$ cat config.mk
export PLATFORM = ihp-sg13g2
export DESIGN_NAME = weight_stream_scheduler_flat
export DESIGN_NICKNAME = d
export VERILOG_FILES = /design/src/rtl/weight_stream_scheduler_if.sv /design/src/rtl/weight_stream_scheduler.sv /design/src/flat_wrapper.sv
export SDC_FILE = /design/constraint.sdc
export NUM_CORES = 1
export LEC_CHECK = 0
export CORE_MARGIN = 20
export CORE_UTILIZATION = 56
export DETAILED_ROUTE_END_ITERATION = 8
export DONT_BUFFER_PORTS = 1
export PLACE_DENSITY = 0.88
export SKIP_CTS_REPAIR_TIMING = 1
export SLEW_MARGIN = 5
export SYNTH_ARGS = -nofsm -noshare
export SYNTH_HDL_FRONTEND = slang
export SYNTH_SLANG_ARGS = --single-unit
$ cat constraint.sdc
create_clock -name clk -period 1.4 [get_ports clk]
set_input_delay 0.28 -clock clk [delete_from_list [all_inputs] [get_ports clk]]
set_output_delay 0.28 -clock clk [all_outputs]
set_load 0.02 [all_outputs]
$ cat src/rtl/weight_stream_scheduler_if.sv
// ROM-side and downstream-stream signals of the weight stream scheduler.
// The master side is the scheduler; the slave side is the ROM plus the consumer.
interface weight_stream_scheduler_if #(
  parameter int DATA_WIDTH = 128,
  parameter int ADDR_WIDTH = 13
);
  logic [ADDR_WIDTH-1:0] rom_addr;
  logic                  rom_ce;
  logic [DATA_WIDTH-1:0] rom_q;
  logic [DATA_WIDTH-1:0] data_out;
  logic                  data_out_valid;
  logic                  data_out_ready;
  logic                  data_out_last;

  modport master (
    output rom_addr, rom_ce, data_out, data_out_valid, data_out_last,
    input  rom_q, data_out_ready
  );

  modport slave (
    input  rom_addr, rom_ce, data_out, data_out_valid, data_out_last,
    output rom_q, data_out_ready
  );
endinterface

$ cat src/rtl/weight_stream_scheduler.sv
// Issues addresses to a fixed-latency parameter ROM, tracks in-flight reads with a tag pipe
// and buffers returned words in a small FIFO feeding a valid/ready stream.
//   state | meaning
//   IDLE  | waiting for start; done pulses here for one cycle after a run
//   RUN   | issuing addresses under the credit rule
//   DRAIN | all addresses issued; waiting for in-flight reads and FIFO to empty
module weight_stream_scheduler #(
  parameter int DATA_WIDTH   = 128,
  parameter int OUT_DEPTH    = 2304,
  parameter int ADDR_WIDTH   = $clog2(OUT_DEPTH) + 1,
  parameter int READ_LATENCY = 2,
  parameter int FIFO_DEPTH   = 4,
  parameter int PASS_WIDTH   = 16
) (
  input  logic                  clk,
  input  logic                  rst,
  input  logic                  start,
  input  logic [PASS_WIDTH-1:0] num_passes,
  output logic                  busy,
  output logic                  done,
  weight_stream_scheduler_if.master bus
);

  localparam int CW = $clog2(FIFO_DEPTH + READ_LATENCY + 1);
  localparam int PW = (FIFO_DEPTH > 1) ? $clog2(FIFO_DEPTH) : 1;
  localparam logic [ADDR_WIDTH-1:0] LAST_ADDR = ADDR_WIDTH'(OUT_DEPTH - 1);
  localparam logic [PW-1:0]         LAST_PTR  = PW'(FIFO_DEPTH - 1);

  typedef enum logic [1:0] {IDLE, RUN, DRAIN} state_t;

  state_t                  state;
  logic [ADDR_WIDTH-1:0]   addr_cnt;
  logic [PASS_WIDTH-1:0]   pass_cnt;
  logic [PASS_WIDTH-1:0]   passes;
  logic                    rom_ce_q;
  logic [READ_LATENCY-1:0] tag_vld;
  logic [READ_LATENCY-1:0] tag_last;
  logic [DATA_WIDTH-1:0]   fifo_data [FIFO_DEPTH];
  logic [FIFO_DEPTH-1:0]   fifo_last;
  logic [PW-1:0]           rd_ptr;
  logic [PW-1:0]           wr_ptr;
  logic [CW-1:0]           fifo_count;
  logic [CW-1:0]           inflight;
  logic                    issue;
  logic                    push;
  logic                    pop;
  logic                    drain_done;

  always_comb begin
    inflight = '0;
    for (int i = 0; i < READ_LATENCY; i++) inflight = inflight + CW'(tag_vld[i]);
  end

  // Conservative credit: a pop in the same cycle does not free a slot yet.
  assign issue      = (state == RUN) && ((fifo_count + inflight) < CW'(FIFO_DEPTH));
  assign push       = tag_vld[READ_LATENCY-1];
  assign pop        = (fifo_count != '0) && bus.data_out_ready;
  assign drain_done = (inflight == '0) &&
                      ((fifo_count == '0) || ((fifo_count == CW'(1)) && pop));

  assign busy               = (state != IDLE);
  assign bus.rom_addr       = addr_cnt;
  assign bus.rom_ce         = rom_ce_q;
  assign bus.data_out       = fifo_data[rd_ptr];
  assign bus.data_out_valid = (fifo_count != '0);
  assign bus.data_out_last  = (fifo_count != '0) && fifo_last[rd_ptr];

  always_ff @(posedge clk or negedge rst) begin
    if (!rst) begin
      state    <= IDLE;
      done     <= 1'b0;
      rom_ce_q <= 1'b0;
      addr_cnt <= '0;
      pass_cnt <= '0;
      passes   <= '0;
    end else begin
      rom_ce_q <= 1'b1;
      done     <= 1'b0;
      case (state)
        IDLE: begin
          if (start) begin
            if (num_passes == '0) begin
              done <= 1'b1;
            end else begin
              state    <= RUN;
              passes   <= num_passes;
              addr_cnt <= '0;
              pass_cnt <= '0;
            end
          end
        end
        RUN: begin
          if (issue) begin
            if (addr_cnt == LAST_ADDR) begin
              addr_cnt <= '0;
              pass_cnt <= pass_cnt + PASS_WIDTH'(1);
              if (pass_cnt == passes - PASS_WIDTH'(1)) state <= DRAIN;
            end else begin
              addr_cnt <= addr_cnt + ADDR_WIDTH'(1);
            end
          end
        end
        DRAIN: begin
          if (drain_done) begin
            state <= IDLE;
            done  <= 1'b1;
          end
        end
        default: state <= IDLE;
      endcase
    end
  end

  // The ROM pipe is free-running, so the tag leaving the pipe marks the live rom_q word.
  always_ff @(posedge clk or negedge rst) begin
    if (!rst) begin
      tag_vld    <= '0;
      tag_last   <= '0;
      fifo_last  <= '0;
      rd_ptr     <= '0;
      wr_ptr     <= '0;
      fifo_count <= '0;
      for (int i = 0; i < FIFO_DEPTH; i++) fifo_data[i] <= '0;
    end else begin
      for (int i = READ_LATENCY - 1; i > 0; i--) begin
        tag_vld[i]  <= tag_vld[i-1];
        tag_last[i] <= tag_last[i-1];
      end
      tag_vld[0]  <= issue;
      tag_last[0] <= issue && (addr_cnt == LAST_ADDR);

      if (push) begin
        fifo_data[wr_ptr] <= bus.rom_q;
        fifo_last[wr_ptr] <= tag_last[READ_LATENCY-1];
        wr_ptr            <= (wr_ptr == LAST_PTR) ? '0 : wr_ptr + PW'(1);
      end
      if (pop) rd_ptr <= (rd_ptr == LAST_PTR) ? '0 : rd_ptr + PW'(1);

      case ({push, pop})
        2'b10:   fifo_count <= fifo_count + CW'(1);
        2'b01:   fifo_count <= fifo_count - CW'(1);
        default: fifo_count <= fifo_count;
      endcase
    end
  end

endmodule
$ cat src/flat_wrapper.sv
// flat-port wrapper written by rule: the top's interface ports become plain ports
module weight_stream_scheduler_flat 
#(
  parameter int DATA_WIDTH   = 128,
  parameter int OUT_DEPTH    = 2304,
  parameter int ADDR_WIDTH   = $clog2(OUT_DEPTH) + 1,
  parameter int READ_LATENCY = 2,
  parameter int FIFO_DEPTH   = 4,
  parameter int PASS_WIDTH   = 16
)
  (clk, rst, start, num_passes, busy, done, bus_rom_addr, bus_rom_ce, bus_data_out, bus_data_out_valid, bus_data_out_last, bus_rom_q, bus_data_out_ready);
  weight_stream_scheduler_if #(.DATA_WIDTH(DATA_WIDTH), .ADDR_WIDTH(ADDR_WIDTH)) bus_i ();
  input  logic clk;
  input  logic rst;
  input  logic start;
  input  logic [PASS_WIDTH-1:0] num_passes;
  output logic busy;
  output logic done;
  output wire logic [$bits(bus_i.rom_addr)-1:0] bus_rom_addr;
  output wire logic [$bits(bus_i.rom_ce)-1:0] bus_rom_ce;
  output wire logic [$bits(bus_i.data_out)-1:0] bus_data_out;
  output wire logic [$bits(bus_i.data_out_valid)-1:0] bus_data_out_valid;
  output wire logic [$bits(bus_i.data_out_last)-1:0] bus_data_out_last;
  input wire logic [$bits(bus_i.rom_q)-1:0] bus_rom_q;
  input wire logic [$bits(bus_i.data_out_ready)-1:0] bus_data_out_ready;
  assign bus_rom_addr = bus_i.rom_addr;
  assign bus_rom_ce = bus_i.rom_ce;
  assign bus_data_out = bus_i.data_out;
  assign bus_data_out_valid = bus_i.data_out_valid;
  assign bus_data_out_last = bus_i.data_out_last;
  assign bus_i.rom_q = bus_rom_q;
  assign bus_i.data_out_ready = bus_data_out_ready;
  weight_stream_scheduler #(.DATA_WIDTH(DATA_WIDTH), .OUT_DEPTH(OUT_DEPTH), .ADDR_WIDTH(ADDR_WIDTH), .READ_LATENCY(READ_LATENCY), .FIFO_DEPTH(FIFO_DEPTH), .PASS_WIDTH(PASS_WIDTH)) u_core (.clk(clk), .rst(rst), .start(start), .num_passes(num_passes), .busy(busy), .done(done), .bus(bus_i));
endmodule
== After elaboration in Yosys (flattened, before gate mapping) ==
Index checks and enable logic that the tools add are counted.
Word-level totals
  bits of input ports: 148
  register bits: 576
  logic and storage cells: 106
Operators by class
  multiplexer cells: 35
  reductions and logical operators: 21
  eq/ne operators: 15
  bitwise gates (word level): 3
  magnitude comparators: 7
  add/sub/neg operators: 9
Operators with widths (count)
  $bwmux 512: 1
  $mux 128: 3
  $bmux 128 s2: 1
  $demux 128 s2: 1
  $mux 16: 4
  $mux 13: 4
  $pmux 16 s2: 1
  $pmux 13 s2: 1
  $add 16x1->16 const B: 1
  $eq 16x16->1: 1
  $logic_not 16->1: 1
  $mux 2: 8
  $sub 16x1->16 const B: 1
  $add 13x1->13 const B: 1
  $eq 13x12->1 const B: 1
  $eq 2x2->1 const B: 4
  $logic_and 1x1->1: 8
  $ne 2x2->1 const B: 4
  $ge 3x3->1 const B: 2
  $logic_not 3->1: 2
  $lt 2x3->1 const B: 2
  $not 2->3: 2
  $pmux 2 s3: 1
  $pmux 3 s2: 1
  other kinds (25): 34

== Depth between registers and ports, before layout ==
  depth after elaboration: 7
  gate-level depth with buffers: 11
  gate-level depth less buffers: 7

== Worst setup path after synthesis ==
Ideal clock, no wire load.
  path type: flip-flop to flip-flop
  start point: reg u_core.addr_cnt[3], in the netlist u_core.bus.rom_addr[3]
  end point: reg u_core.state[1]
  library setup time: 0.117 ns
  arrival time: 1.319 ns
  setup slack: -0.036 ns
  buffers on the path: 1
  stages on the path, launching flop included: 9
  required time: 1.283 ns
  path through: dfrbpq_1 buf_8 nand4_1 nor3_2 nand2_2 nor4_1 nand4_1 nor4_2 a21o_1
Between the ends
  word-level cells in the longest chain between the ends: 3
RTL lines
  start, declared: line weight_stream_scheduler.sv:32  | logic [ADDR_WIDTH-1:0] addr_cnt;
  start signal, assigned: line weight_stream_scheduler.sv:99  | addr_cnt <= addr_cnt + ADDR_WIDTH'(1);
  $eq 13x12->1: line weight_stream_scheduler.sv:94  | if (addr_cnt == LAST_ADDR) begin
  $ne 2x2->1 (no line)
  $reduce_and 6->1 (no line)
  end signal, assigned: line weight_stream_scheduler.sv:97  | if (pass_cnt == passes - PASS_WIDTH'(1)) state <= DRAIN;
  end signal, assigned: line weight_stream_scheduler.sv:105  | state <= IDLE;
  end signal, assigned: line weight_stream_scheduler.sv:109  | default: state <= IDLE;
  end, declared: line weight_stream_scheduler.sv:31  | state_t state;
Every way passes these cells.
A chain may end at the register's enable or synchronous reset.

==> flow_summary.json <==
{
  "status": "finished, violations left",
  "violations": "fanout limit, setup timing",
  "clk_transition_reported_paths_ns": 0.03,
  "area_delta_synth_final_pct": 15.3,
  "grt_setup_unrepaired": "yes",
  "setup_viol": 442,
  "start_util_pct": 57.2,
  "critPathLaunchType": "primary input",
  "hpwl_um": 59000,
  "routabilityCongestion": 0.536,
  "clkSinkCount": 576,
  "syn_inst": 1648,
  "synth-seq-cells": 576,
  "core_um2": 81800,
  "htreeDepth": 4,
  "tap_cells": 0,
  "wl_per_cell_um": 47.9,
  "ys_seq_area_share_pct": 60.3,
  "yosys_warnings": 1,
  "cts_buffers": 89,
  "std_cell_rows": 75,
  "io_buffers": 0,
  "drv_fanout": 1,
  "insertion_delay_ns": 0.33,
  "relSlewSlack_pct": 3.56,
  "postSynthAreaPerCell_um2": 28.4,
  "finalMaxSlewViolations": 0,
  "cts_max_path_buffers": 3,
  "io_pins": 294,
  "hp-class": "in2reg",
  "fin_cells": 1844,
  "fmax_ghz": 0.581,
  "grt-ovfl-total": 0,
  "die_area_um2": 108000,
  "grt_first_pass_wirelength_um": 126000,
  "nNetsFinal": 1986,
  "synth_ff_type": "dfrbpq_1",
  "drt-vias-per-instance": 7.94,
  "worst_pin_slew_ns": 2.42,
  "end_kind": "async pin",
  "dr.pass1.iters": 5,
  "hold_viol": 0,
  "postPlaceCellArea_um2": 48000,
  "drive_gt1_share_pct": 14.6,
  "n_fill_cell": 3076,
  "period_share_pct": 123,
  "grt_max_degree": 577,
  "synthTopCellsByArea": "dfrbpq_1, mux2_1, mux4_1",
  "yosysTopAreaCellShare_pct": 60.3,
  "track_usage_pct": 10.1,
  "fp.dieW_um": 329,
  "antenna_found_initial": 0,
  "synth_nets": 1796,
  "synth_area_leader_cell": "dfrbpq_1",
  "final_area_um2": 53900,
  "fin_crit_ns": 1.72,
  "postRouteAntennaNets": 0,
  "crit_fanout": 576,
  "grt_pass1_vias": 15600,
  "arrival_ns": 1.49,
  "die_y_um": 329,
  "drt_iter0_drc": 906,
  "maxCapViolCount": 0,
  "tritoncts": "built",
  "fin_ws_ns": -0.321,
  "fin_util_pct": 65.9,
  "root_buffer": "buf_16",
  "finalWirelength_um": 88400,
  "fin_skew_ns": 0.00782,
  "placed_cells": 1716,
  "crit_type": "in2async",
  "antenna_cells": 0,
  "synth_cell_types": 36,
  "synthesis.area_um2": 46800,
  "required_ns": 1.17,
  "drc": 0,
  "route.vias.total": 14600
}
-- placed cells by master (no fill, tap or decap), types with 2 or more instances in the layout --
master and n:
a21o_1 3, and3_1 2, and2_1 4, or3_1 3
buf_8 58, buf_16 124, or2_1 2, inv_1 18
dfrbpq_2 8, nand4_1 9, nor3_2 2, or4_1 2
nor4_1 9, o21ai_1 31, mux2_1 534, nand2b_1 6
xnor2_1 31, buf_1 97, buf_2 41, dfrbpq_1 568
a22oi_1 3, buf_4 19, nand2_1 20, xor2_1 10
and4_1 2, mux4_1 129, nor4_2 9, nor3_1 11
nand3b_1 6, nor2b_1 6, nand3_1 15, nor2_1 38
a21oi_1 13, and2_2 4
-- area by class of cell --
cell class / instances / area, µm² / share of cell area [%]
flip-flops and latches: 576 / 28200 / 52.4
multi-input cells: 909 / 17200 / 31.9
clock buffers: 97 / 4400 / 8.16
repair buffers: 243 / 3960 / 7.35
inverters: 18 / 98.0 / 0.182
tie cells: 1 / 7.26 / 0.0135
-- stage by stage --
step	TNS [ns]	setup WS [ns]	hold slack, ns
3_5_place_dp	-20.36	-0.143	0.189
4_1_cts	-24.19	-0.245	-0.00129
2_1_floorplan	-0.881	-0.0147	0.184
5_1_grt	-58.32	-0.347	0.00814
6_report	-66.23	-0.321	0.0806
3_3_place_gp	-32.26	-0.256	0.186
-- per-layer routing --
metal | track usage [%] | wire, µm | vias up
Metal5 | 0 | 7 | -
Metal4 | 0.0867 | 1960 | 2
Metal3 | 15.7 | 38000 | 259
Metal2 | 25.4 | 48400 | 7324
Metal1 | - | - | 7050
-- final timing paths --
| check | from | endpoint | slack [ns] | cells past startpoint |
|---|---|---|---|---|
| min in group asynchronous | rst | u_core.fifo_data[121]$_DFFE_PN0P_ | 0.10 | 0 |
| worst min register to register | u_core.tag_last[0]$_DFF_PN0_ | u_core.tag_last[1]$_DFF_PN0_ | 0.19 | 0 |
| worst max register to register | u_core.passes[0]$_DFFE_PN0P_ | u_core.state[1]$_DFFE_PN0P_ | -0.05 | 7 |
| worst min-delay path | bus_rom_q[29] | u_core.fifo_data[157]$_DFFE_PN0P_ | 0.08 | 1 |
| worst max-delay path | rst | u_core.pass_cnt[5]$_DFFE_PN0P_ | -0.32 | 0 |
| max in group clk | u_core.rd_ptr[0]$_DFFE_PN0P_ | bus_data_out[99] | -0.08 | 4 |
-- sequential cells by signal (all words and copies together), names as in the netlist, 2 cells and up --
signal               flops
u_core.rd_ptr            2
u_core.bus.rom_addr     13
u_core.pass_cnt         16
u_core.state             2
u_core.tag_vld           2
u_core.passes           16
u_core.fifo_last         4
u_core.fifo_count        3
u_core.fifo_data       512
u_core.wr_ptr            2
u_core.tag_last          2
-- logic make-up after synthesis --
logic type	share of synthesized area, %
flops	60.3
compound gates	1.04
simple gates	3.12
xor+xnor	1.27
buf+inv	2.99
other cells	0.0155
mux	31.2
-- cells in the mapped netlist (all sizes together) (6+ instances only) --
master	n
nand2b	6
mux2	534
a21oi	14
nand2	21
nor2b	6
o21ai	31
xnor2	31
dfrbpq	576
xor2	10
mux4	129
and2	8
buf	144
nand3	15
nand4	9
inv	18
nor3	13
nor2	39
nor4	18
nand3b	6
Power is left out: the tool's default activity adds up to more than one toggle a clock period on the data nets, which glitch-free logic cannot reach.
